<file path="src/rtl/tinyqv_peri_bus_arbiter.sv">
// tinyqv_peri_bus_arbiter: shares the TinyQV peripheral bus between two masters with a read timeout watchdog
module tinyqv_peri_bus_arbiter #(
    parameter bit          ROUND_ROBIN    = 1'b1,
    parameter int          TIMEOUT_CYCLES = 255,
    parameter logic [31:0] TIMEOUT_DATA   = 32'hFFFF_FFFF,
    localparam int         CNT_W          = $clog2(TIMEOUT_CYCLES + 1)
) (
    input  logic        clk,
    input  logic        rst,
    input  logic [21:0] m_addr,
    input  logic [63:0] m_wdata,
    input  logic [3:0]  m_write_n,
    input  logic [3:0]  m_read_n,
    input  logic [1:0]  m_read_complete,
    output logic [31:0] m_rdata,
    output logic [1:0]  m_ready,
    output logic [10:0] peri_addr,
    output logic [31:0] peri_wdata,
    output logic [1:0]  peri_write_n,
    output logic [1:0]  peri_read_n,
    output logic        peri_read_complete,
    input  logic [31:0] peri_rdata,
    input  logic        peri_ready,
    output logic [1:0]  grant,
    output logic        timeout_pulse
);
    typedef enum logic [1:0] {IDLE, XFER, WAIT_DONE, RELEASE} state_t;
    localparam logic [CNT_W-1:0] TO_MAX = CNT_W'(TIMEOUT_CYCLES);
    state_t           state, state_nx;
    logic             g, g_nx, last, timed_out, rdy;
    logic [CNT_W-1:0] cnt;
    logic [1:0]       req, g_write_n, g_read_n;
    logic [10:0]      g_addr;
    logic [31:0]      g_wdata;
    logic             g_req, g_wr, g_rc;
    assign req[0]    = (m_read_n[1:0] != 2'b11) || (m_write_n[1:0] != 2'b11);
    assign req[1]    = (m_read_n[3:2] != 2'b11) || (m_write_n[3:2] != 2'b11);
    assign g_addr    = g ? m_addr[21:11] : m_addr[10:0];
    assign g_wdata   = g ? m_wdata[63:32] : m_wdata[31:0];
    assign g_write_n = g ? m_write_n[3:2] : m_write_n[1:0];
    assign g_read_n  = g ? m_read_n[3:2] : m_read_n[1:0];
    assign g_rc      = g ? m_read_complete[1] : m_read_complete[0];
    assign g_req     = g ? req[1] : req[0];
    assign g_wr      = g_write_n != 2'b11;
    // State, owner, fairness bit, read watchdog counter and timeout memory
    always_ff @(posedge clk) begin
        if (rst) begin
            state     <= IDLE;
            g         <= 1'b0;
            last      <= 1'b1;
            cnt       <= '0;
            timed_out <= 1'b0;
        end else begin
            state     <= state_nx;
            g         <= g_nx;
            last      <= (state == RELEASE) ? g : last;
            cnt       <= (state == XFER && !g_wr && cnt != TO_MAX) ? cnt + 1'b1 : '0;
            timed_out <= timeout_pulse || (state == WAIT_DONE && timed_out);
        end
    end
    // Next-state, bus steering and master handshakes
    always_comb begin
        state_nx           = state;
        g_nx               = g;
        peri_addr          = '0;
        peri_wdata         = '0;
        peri_write_n       = 2'b11;
        peri_read_n        = 2'b11;
        peri_read_complete = 1'b0;
        m_rdata            = peri_rdata;
        grant              = 2'b00;
        timeout_pulse      = 1'b0;
        rdy                = 1'b0;
        case (state)
            IDLE: begin
                if (|req) begin
                    g_nx     = &req ? (ROUND_ROBIN ? !last : 1'b0) : req[1];
                    state_nx = XFER;
                end
            end
            XFER: begin
                grant        = g ? 2'b10 : 2'b01;
                peri_addr    = g_addr;
                peri_wdata   = g_wdata;
                peri_write_n = g_write_n;
                peri_read_n  = g_read_n;
                if (!g_req) begin
                    state_nx = RELEASE;
                end else if (g_wr) begin
                    rdy      = peri_ready;
                    state_nx = peri_ready ? RELEASE : XFER;
                end else if (peri_ready) begin
                    rdy      = 1'b1;
                    state_nx = WAIT_DONE;
                end else if (cnt == TO_MAX) begin
                    rdy           = 1'b1;
                    m_rdata       = TIMEOUT_DATA;
                    timeout_pulse = 1'b1;
                    state_nx      = WAIT_DONE;
                end
            end
            WAIT_DONE: begin
                grant       = g ? 2'b10 : 2'b01;
                peri_addr   = g_addr;
                peri_read_n = timed_out ? 2'b11 : g_read_n;
                if (!g_req) begin
                    state_nx = RELEASE;
                end else begin
                    rdy                = !timed_out && peri_ready;
                    peri_read_complete = g_rc;
                    state_nx           = g_rc ? RELEASE : WAIT_DONE;
                end
            end
            default: state_nx = IDLE;
        endcase
        m_ready = {rdy && g, rdy && !g};
    end
endmodule
</file>
<file path="config.mk">
export PLATFORM = ihp-sg13g2
export DESIGN_NAME = tinyqv_peri_bus_arbiter
export DESIGN_NICKNAME = d
export VERILOG_FILES = /design/src/rtl/tinyqv_peri_bus_arbiter.sv
export SDC_FILE = /design/constraint.sdc
export NUM_CORES = 1
export LEC_CHECK = 0
export ABC_AREA = 1
export BUFFER_PORTS_ARGS = -buffer_cell sg13g2_buf_2
export CAP_MARGIN = 25
export CELL_PAD_IN_SITES_DETAIL_PLACEMENT = 2
export CELL_PAD_IN_SITES_GLOBAL_PLACEMENT = 2
export CORE_UTILIZATION = 17
export DETAILED_ROUTE_END_ITERATION = 8
export PLACE_DENSITY = 0.9
export SLEW_MARGIN = 25
export SYNTH_ARGS = -nofsm -noshare
export SYNTH_HDL_FRONTEND = slang
export SYNTH_SLANG_ARGS = --single-unit
</file>
<file path="constraint.sdc">
create_clock -name clk -period 1.28 [get_ports clk]
set_input_delay 0.192 -clock clk [delete_from_list [all_inputs] [get_ports clk]]
set_output_delay 0.192 -clock clk [all_outputs]
set_load 0.005 [all_outputs]
</file>
# Yosys cells after proc, flatten, opt, wreduce, memory -nomap -nowiden

Index checks and enable logic that the tools add are counted.

Register bits: 13
Latch bits: 0
Memory bits (writable): 0
Memory bits (read-only): 0
Input port bits: 131
Output and inout bits: 85
Logic and storage cells: 79
Memories kept: 0

Add/sub/neg operators: 1
$mul: 0
Divide/modulo/power cells: 0
Order comparisons: 0
Equality and inequality tests: 12
Shift-type cells: 0
Multiplexer cells: 40
Bitwise gates (word level): 1
Reduce and logical (&&, ||, !) cells: 20

Operator list:

| cell                | number |
|---|---|
| $mux 32             | 7 |
| $mux 2              | 12 |
| $mux 11             | 2 |
| $mux 1              | 16 |
| $ne 2x2->1 const B  | 6 |
| $add 8x1->8 const B | 1 |
| $eq 8x8->1 const B  | 1 |
| $ne 8x8->1 const B  | 1 |
| $logic_and 1x1->1   | 6 |
| $pmux 2 s3          | 1 |
| $reduce_and 2->1    | 3 |
| $reduce_or 2->1     | 3 |
| $ne 5x4->1 const B  | 1 |
| $eq 2x2->1 const B  | 2 |
| $logic_not 1->1     | 4 |
| $pmux 2 s2          | 1 |
| $logic_or 1x1->1    | 3 |
| $eq 2x1->1 const B  | 1 |
| $logic_not 2->1     | 1 |
| $pmux 1 s2          | 1 |
| $not 1->1           | 1 |

# Longest topological paths before layout

Gate-level depths: netlist of run 1.

Depth in word-level cells: 7
Depth in mapped cells: 9

# Worst setup path before layout of run 1

OpenSTA, ideal clock, no wires.

Path kind: register to output
From: register g
To: output port m_rdata[22]
Data arrival time: 959 ps
Setup slack: 129 ps
Cell stages (with the launch flop): 8
Path through: dfrbpq_1 -> buf_8 -> o21ai_1 -> nand3_1 -> nor3_2 -> nand2_2 -> buf_8 -> nand2b_2

Cells in the longest elaborated chain, start to end: 5
Elaborated cells on any way between the ends: 6
Classes of those cells: 1 x eq/ne; 5 x mux

RTL lines:

| item                     | RTL line | RTL |
|---|---|---|
| start: declaration       | 30       | `logic g, g_nx, last, timed_out, rdy;` |
| start signal: assignment | 55       | `g <= g_nx;` |
| $mux 2                   | 40       | `assign g_write_n = g ? m_write_n[3:2] : m_write_n[1:0];` |
| $ne 2x2->1               | 44       | `assign g_wr = g_write_n != 2'b11;` |
| $mux 32                  | 89       | `end else if (g_wr) begin` |
| $mux 32 (*)              | 87       | `if (!g_req) begin` |
| $mux 32 (*)              | 74       | `case (state)` |
| end: declaration         | 15       | `output logic [31:0] m_rdata,` |

Mark *: on every way between the ends. The rest lies on a longest branch, timed or not.

# Worst setup path in the final report of run 1

From: register cnt[0]
To: output port m_rdata[31]

Cells in the longest elaborated chain, start to end: 6

RTL lines:

| item                     | RTL line | RTL |
|---|---|---|
| start: declaration       | 31       | `logic [CNT_W-1:0] cnt;` |
| start signal: assignment | 57       | `cnt <= (state == XFER && !g_wr && cnt != TO_MAX) ? cnt + 1'b1 : '0;` |
| $eq 8x8->1               | 95       | `end else if (cnt == TO_MAX) begin` |
| $mux 32                  | 95       |  |
| $mux 32                  | 92       | `end else if (peri_ready) begin` |
| $mux 32                  | 89       |  |
| $mux 32                  | 87       |  |
| $mux 32                  | 74       |  |

No other way between the ends.

==> flow_metrics.py, run 1 <==
metrics = {
    "yosys": {
        "ys_ff_latch": 13,
        "syn_area_sq_mm": 0.00316,
        "synth_top_area_share_pct": 20.1,
        "synth.area.top_cells": "dfrbpq_1, o21ai_1, nand2b_2, a21oi_1, inv_1",
        "yosysMostFrequentCell": "inv_1",
        "synth_top_flop_cell": "dfrbpq_1",
        "ys_types": 21,
        "ys_warn_count": 1,
        "synth_top_area_cell": "dfrbpq_1",
        "synth_common_cells": "inv_1, o21ai_1, a21oi_1",
        "syn_area_per_cell_sq_um": 10.4,
        "syn_inst": 303,
        "synth_seq_area_share_pct": 20.1,
    },
    "sta": {
        "slew_viol_final": 0,
        "period_needed_ps": 1490,
        "final_hold_viol_count": 0,
        "fin_worst_skew_ps": 0.303,
        "worst_pin_slew_ps": 192,
        "min_period_over_period_pct": 116,
        "drv_fanout": 0,
        "tns_ps": -6910,
        "fin_hold_ws_ps": 172,
        "rsz0062_at_grt": "true",
        "setup_viol": 42,
        "fmax_mhz": 671,
        "slew_headroom_pct": 92.3,
        "layout_setup_ws_ps": -210,
    },
    "power": {
        "leakagePower_nw": 754,
        "power_density_mw_per_mm2": 234,
        "vdd_drop_max_v": 0.00270,
    },
    "clock_network": {
        "clk_path_buf_depth": 2,
        "clkSinkCount": 13,
        "htree_num_levels": 1,
        "numCtsBuffers": 3,
        "path_clk_slew_ps": 50,
        "ctsHoldBuffers": 0,
        "root_buffer": "buf_4",
        "cts_tree": "built",
        "clk_latency_ps": 170,
    },
    "setup_path": {
        "critPathRequiredTime_ps": 1090,
        "critPathCaptureType": "output pin",
        "reg2regPathDepth": 10,
        "path_max_fanout": 8,
        "start_kind": "register",
        "rrSetupSlack_ps": 110,
        "arrival_ps": 1300,
        "critPathKind": "register to output pin",
        "r2r-start": "cnt[0]",
        "r2r_end": "state[0]",
    },
    "global_routing": {
        "grt_remaining_overflow": 0,
        "grt.total_usage_pct": 7.61,
        "grt_max_degree": 9,
        "grt_antenna_before_repair": 0,
        "grt_pass1_wl_um": 24900,
        "grt_pass1_vias": 3137,
    },
    "drt": {
        "detail-route-antenna-nets": 0,
        "route.detailed.drc": 0,
        "first_pass_iters": 4,
        "drt_iter0_drc": 146,
        "viasPerCell": 4.78,
        "vias": 2851,
        "wl_metal4_um": 70,
        "wl_um": 17400,
        "metal3_length_um": 7950,
        "post_drt_wl_per_cell_um": 29.3,
        "metal2Wirelength_um": 9420,
    },
    "floorplan": {
        "fp.dieW_um": 171,
        "std_cell_rows": 35,
        "die_h_um": 171,
        "boundaryPins": 216,
        "tap_cells": 0,
        "start_util_pct": 17.6,
        "dieArea_sq_mm": 0.0294,
        "core_area_sq_mm": 0.0180,
    },
    "cells_and_area": {
        "stdcell_area_sq_mm": 0.00619,
        "area_growth_pct": 95.7,
        "fin_nets": 728,
        "fillers": 1386,
        "final_cells": 596,
        "diodes": 0,
        "drive_gt1_share_pct": 52.3,
    },
    "worst_hold_path": {
        "whs_endpoint": "g",
        "min-delay-start": "rst",
        "min_path_cells": 2,
        "worstHoldPathType": "primary input to register",
    },
    "placement": {
        "hpwl_um": 14800,
        "placed_cell_area_sq_mm": 0.00544,
        "dp_cells": 559,
        "place.gp.congestion": 0.643,
        "io_buffer_count": 215,
    },
    "status": {
        "status": "finished, violations left",
        "violations": "setup timing",
    },
    "job": {
        "maxCapViolations": 0,
    },
}
==> kinds of logic (layout without fill, tap and decap cells) <==
group	Yosys count	in the layout	share of synthesized area, %
flip-flops	13	13	20.1
AO/OA/AOI/OAI	85	85	24.4
other	1	13	0.229
buffers and inverters	82	363	17.4
AND/OR/NAND/NOR	122	122	37.8
==> worst max path at each step <==
stage	from	to	slack, ps	cells past startpoint
detailed placement	m_write_n[0]	m_rdata[31]	-20	10
global route	cnt[0]	m_rdata[31]	-310	10
floorplan	g	m_rdata[22]	130	7
CTS	cnt[1]	m_rdata[31]	-160	9
finish	cnt[0]	m_rdata[31]	-210	10
global placement	m_write_n[0]	m_rdata[13]	20	10
==> critical path: stages, from the launching register on <==
cell      delay (ps)
dfrbpq_2         200
nand2_2           50
buf_2             80
nor3_2           110
nand4_1          170
nor2_2           110
nand2_2           90
buf_8            110
buf_16            90
nand2b_1          40
buf_2             80
==> per-stage QoR <==
| stage | setup WS (ps) | utilization, % | total power, mW |
|---|---|---|---|
| after floorplan | 129 | - | 0.797 |
| after global placement | 23.7 | 30.3 | 1.14 |
| after detailed placement | -16.5 | 30.3 | 1.17 |
| after CTS | -158 | 33.7 | 1.42 |
| after global routing | -315 | 34.4 | 1.54 |
| final | -210 | 34.4 | 1.45 |
==> flip-flops by register name, indices dropped and copies added, names as in the netlist <==
signal	flops
timed_out	1
g	1
cnt	8
last	1
state	2
==> repair_timing <==
item | 4_1_cts | 5_1_grt
cloned | 0 | 0
pin swaps | 6 | 9
setup buffers | 37 | 8
setup endpoints to repair | 81 | 91
resized for setup | 53 | 30
==> power by group <==
part	total, mW	internal (mW)	switching (mW)
Clock	0.174	0.0888	0.0848
Combinational	0.711	0.394	0.317
Sequential	0.563	0.557	0.00552
Total	1.45	1.04	0.407
==> routing by layer <==
layer / track usage (%) / share of wire [%]
Metal2: 19.5 / 54
Metal4: 0 / 0.40
Metal5: 0 / 0
Metal3: 11.8 / 46
==> cell usage in the layout, fill, tap and decap left out, drive strengths merged <==
cell and n:
nand2 36, nand4 4, nor2b 1, dfrbpq 13
buf 298, o21ai 47, nor3 12, a21oi 38
nand3 10, nand3b 1, nor2 22, tiehi 13
nand2b 36, inv 65
==> layout make-up <==
type                    instances  area (sq um)  share of cell area (%)
clock inverters                 1          5.44                  0.0880
multi-input cells             207          2020                    32.7
repair buffers                295          3010                    48.6
flip-flops and latches         13           646                    10.4
tie cells                      13          94.3                    1.52
inverters                      64           370                    5.98
clock buffers                   3          43.5                   0.704
(Power assumes the default switching activity.)
==> run 2, diff against run 1 <==
Settings changed: CORE_UTILIZATION 17 to 19, PLACE_DENSITY 0.9 to 0.95.
Clock period 1.28 ns to 1.8 ns, I/O delays scaled along.
==> flow_metrics.py, run 2 (same netlist as run 1, synthesis figures left out) <==
metrics = {
    "global_routing": {
        "grt_max_degree": 9,
        "grt_pass1_wl_um": 22600,
        "grt_antenna_before_repair": 0,
        "grt.total_usage_pct": 7.53,
        "grt_remaining_overflow": 0,
        "grt_pass1_vias": 2830,
    },
    "sta": {
        "period_needed_ps": 1670,
        "setup_viol": 0,
        "worst_pin_slew_ps": 317,
        "layout_setup_ws_ps": 132,
        "fin_hold_ws_ps": 248,
        "min_period_over_period_pct": 92.7,
        "fin_worst_skew_ps": 4.09,
        "drv_fanout": 0,
        "slew_headroom_pct": 87.4,
        "final_hold_viol_count": 0,
        "fmax_mhz": 600,
        "slew_viol_final": 0,
        "tns_ps": 0,
    },
    "cells_and_area": {
        "area_growth_pct": 68.0,
        "final_common_cell": "buf_2",
        "top_regs": "cnt (8), state (2)",
        "fin_nets": 679,
        "drive_gt1_share_pct": 48.8,
        "final_core_util_pct": 33.1,
        "final_cell_mix": "buf_2, inv_1, o21ai_1, a21oi_1, nand2_1",
        "stdcell_area_sq_mm": 0.00531,
        "regMostFlops": "cnt",
        "final_cells": 547,
        "largest_register_ffs": 8,
        "diodes": 0,
    },
    "setup_path": {
        "arrival_ps": 1400,
        "critPathCaptureType": "output pin",
        "critPathRequiredTime_ps": 1530,
        "path_max_fanout": 8,
        "critPathKind": "register to output pin",
        "start_kind": "register",
        "rrSetupSlack_ps": 480,
    },
    "clock_network": {
        "clk_latency_ps": 180,
        "cts_tree": "built",
        "clk_path_buf_depth": 2,
        "numCtsBuffers": 3,
        "root_buffer": "buf_4",
        "path_clk_slew_ps": 50,
        "htree_num_levels": 1,
        "clkSinkCount": 13,
        "ctsHoldBuffers": 0,
    },
    "power": {
        "vdd_drop_max_v": 0.00180,
        "total_power_mw": 0.959,
        "leakagePower_nw": 679,
        "power_density_mw_per_mm2": 180,
    },
    "drt": {
        "wl_um": 16400,
        "route.detailed.drc": 0,
        "viasPerCell": 4.97,
        "first_pass_iters": 4,
        "drt_iter0_drc": 127,
        "detail-route-antenna-nets": 0,
        "vias": 2716,
        "post_drt_wl_per_cell_um": 30.0,
    },
    "status": {
        "status": "completed",
    },
    "placement": {
        "dp_slack_ps": 136,
        "io_buffer_count": 215,
        "hpwl_um": 15000,
        "place.gp.congestion": 0.631,
        "placed_cell_area_sq_mm": 0.00523,
        "dp_cells": 541,
    },
    "floorplan": {
        "die_h_um": 164,
        "start_util_pct": 19.7,
        "boundaryPins": 216,
        "fp.dieW_um": 164,
        "std_cell_rows": 33,
        "dieArea_sq_mm": 0.0269,
        "tap_cells": 0,
        "core_area_sq_mm": 0.0160,
    },
    "job": {
        "maxCapViolations": 0,
    },
    "worst_hold_path": {
        "worstHoldPathType": "primary input to register",
    },
}
## run 2: final cells by class
class | instances | area [sq um]
clock inverter | 1 | 5.44
tie | 13 | 94.3
inverter | 64 | 352
sequential | 13 | 639
fill | 1258 | 10700
clock buffer | 3 | 43.5
timing repair buffer | 246 | 2200
multi-input combinational | 207 | 1980
## run 2: worst max-delay path: stages, from the launching register on
cell	delay [ps]
dfrbpq_1	240
inv_1	100
nor2_2	120
nand3_1	160
nor3_2	160
nand2_2	120
buf_4	110
buf_4	100
nand2b_2	40
buf_2	80
## run 2: timing repair
item / CTS / global route
setup buffers: 1 / 1
pin swaps: 1 / 2
resized for setup: 4 / 7
setup endpoints to repair: 10 / 33
## run 2: where the power goes
group,switching [mW],internal [mW]
clock network,0.0687,0.0634
registers,0.00549,0.395
logic,0.211,0.215
## run 2: final timing paths
kind             from     endpoint  depth (start not counted)
max          state[0]  m_rdata[26]                          9
min               rst    timed_out                          2
max reg2reg  state[0]       cnt[4]                          6
min reg2reg    cnt[3]       cnt[3]                          2
## run 2: routing by layer
metal,track usage (%),share of wire [%],vias up,wire [um]
Metal1,-,-,1436,-
Metal4,0,0.48,0,79
Metal5,0,0,-,0
Metal2,19.2,55,1256,9020
Metal3,11.7,45,24,7320
==> run 3, diff against run 2 <==
Settings changed: MAX_ROUTING_LAYER set to Metal4.
==> flow_metrics.py, run 3 (same netlist as run 1, synthesis figures left out) <==
metrics = {
    "status": {
        "status": "completed",
    },
    "worst_hold_path": {
        "worstHoldPathType": "primary input to register",
    },
    "global_routing": {
        "grt_remaining_overflow": 0,
        "grt_antenna_before_repair": 0,
        "grt_pass1_wl_um": 22800,
        "grt.total_usage_pct": 10.5,
        "grt_max_degree": 9,
        "grt_pass1_vias": 2838,
    },
    "clock_network": {
        "root_buffer": "buf_4",
        "htree_num_levels": 1,
        "cts_tree": "built",
        "numCtsBuffers": 3,
        "clk_latency_ps": 180,
        "clk_path_buf_depth": 2,
        "clkSinkCount": 13,
        "path_clk_slew_ps": 50,
    },
    "drt": {
        "metal3_length_um": 7290,
        "post_drt_wl_per_cell_um": 30.0,
        "viasPerCell": 4.96,
        "vias": 2711,
        "first_pass_iters": 4,
        "metal2Wirelength_um": 8980,
        "route.detailed.drc": 0,
        "wl_um": 16400,
        "drt_iter0_drc": 128,
        "detail-route-antenna-nets": 0,
        "wl_metal4_um": 114,
    },
    "setup_path": {
        "path_cells": "inv_2 -> nand2_1 -> nand2_1 -> nand3_1 -> nor3_2 -> nand2_2 -> buf_4 -> buf_4 -> nand2b_2 -> buf_2",
        "start_kind": "register",
        "critPathCaptureType": "output pin",
        "arrival_ps": 1390,
        "max_stage_delay_ps": 220,
        "crit_buf_inv": 4,
        "path_max_fanout": 8,
        "critPathRequiredTime_ps": 1530,
        "cp_top_family": "simple AND/OR/NAND/NOR gates",
        "critPathKind": "register to output pin",
        "cp_slowest_cell": "dfrbpq_2",
    },
    "power": {
        "vdd_drop_max_v": 0.00180,
        "swShare_pct": 29.6,
        "p_int_mw": 0.673,
        "combPwrFrac_pct": 44.5,
        "leakagePower_nw": 679,
        "power_density_mw_per_mm2": 180,
        "switchingPower_mw": 0.283,
        "p_clk_share_pct": 13.7,
        "p_seq_share_pct": 41.8,
    },
    "floorplan": {
        "fp.dieW_um": 164,
        "tap_cells": 0,
        "dieArea_sq_mm": 0.0269,
        "std_cell_rows": 33,
        "boundaryPins": 216,
        "core_area_sq_mm": 0.0160,
        "die_h_um": 164,
        "start_util_pct": 19.7,
    },
    "sta": {
        "worst_pin_slew_ps": 336,
        "setup_viol": 0,
        "slew_viol_final": 0,
        "drv_fanout": 0,
        "layout_setup_ws_ps": 141,
        "final_hold_viol_count": 0,
        "slew_headroom_pct": 86.6,
        "fin_worst_skew_ps": 4.14,
        "min_period_over_period_pct": 92.2,
        "fmax_mhz": 603,
        "period_needed_ps": 1660,
    },
    "placement": {
        "dp_cells": 541,
        "dp_slack_ps": 136,
        "place.gp.congestion": 0.797,
        "io_buffer_count": 215,
        "hpwl_um": 15000,
        "placed_cell_area_sq_mm": 0.00523,
    },
    "cells_and_area": {
        "regMostFlops": "cnt",
        "largest_register_ffs": 8,
        "final_cells": 547,
        "stdcell_area_sq_mm": 0.00531,
        "top_regs": "cnt (8), state (2)",
        "diodes": 0,
        "final_cell_mix": "buf_2, inv_1, o21ai_1, a21oi_1, nand2_1",
        "fin_nets": 679,
        "drive_gt1_share_pct": 48.8,
        "area_growth_pct": 68.0,
        "final_common_cell": "buf_2",
    },
    "job": {
        "maxCapViolations": 0,
    },
}
-- run 3: cell counts in the layout (fill, tap and decap cells not counted) --
No cell type changed its count.
-- run 3: power groups by stage --
stage | Clock [mW] | Sequential, mW | Combinational (mW)
2_1_floorplan | 0 | 0.403 | 0.163
3_3_place_gp | 0 | 0.405 | 0.398
3_5_place_dp | 0 | 0.405 | 0.423
4_1_cts | 0.133 | 0.399 | 0.426
5_1_grt | 0.143 | 0.400 | 0.470
6_report | 0.131 | 0.400 | 0.426
-- run 3: through the flow --
step                util [%]  power [mW]  hold WS, ps  TNS, ps
global route            33.1        1.01          251    -11.6
finish                  33.1       0.957          244        0
detailed placement      32.6       0.829          313        0
floorplan                  -       0.567          271        0
CTS                     33.0       0.959          249        0
global placement        32.6       0.803          286        0
-- run 3: layout make-up --
class	instances	area, sq um
flip-flops and latches	13	639
clock buffers	3	43.5
multi-input cells	207	1980
clock inverters	1	5.44
tie cells	13	94.3
repair buffers	246	2200
inverters	64	352
fillers	1258	10700
-- run 3: worst register-to-register path: stages (launching register included) --
cell      delay (ps)
dfrbpq_2         220
inv_2             60
nand2_1           80
nand2_1           90
nand3_1          150
inv_1             90
nand3_1          310
nor3_1           190
-- run 3: timing repair --
action                                  CTS  global route
endpoints found under the setup margin   10            33
gates resized for setup                   4             7
setup buffers                             1             1
pin swaps                                 1             2
hold buffers                              0             0
-- run 3: final timing paths --
kind | to | slack [ps] | startpoint | cells past startpoint
min | timed_out | 240 | rst | 2
max | m_rdata[26] | 140 | g | 10
max reg2reg | cnt[4] | 460 | g | 7
min reg2reg | cnt[3] | 320 | cnt[3] | 2
-- run 3: layer usage --
metal	GRT usage (%)	up-vias	share of wire, %
Metal2	19.4	1248	55
Metal1	-	1435	-
Metal4	0	0	0.70
Metal5	-	-	0
Metal3	11.7	28	44
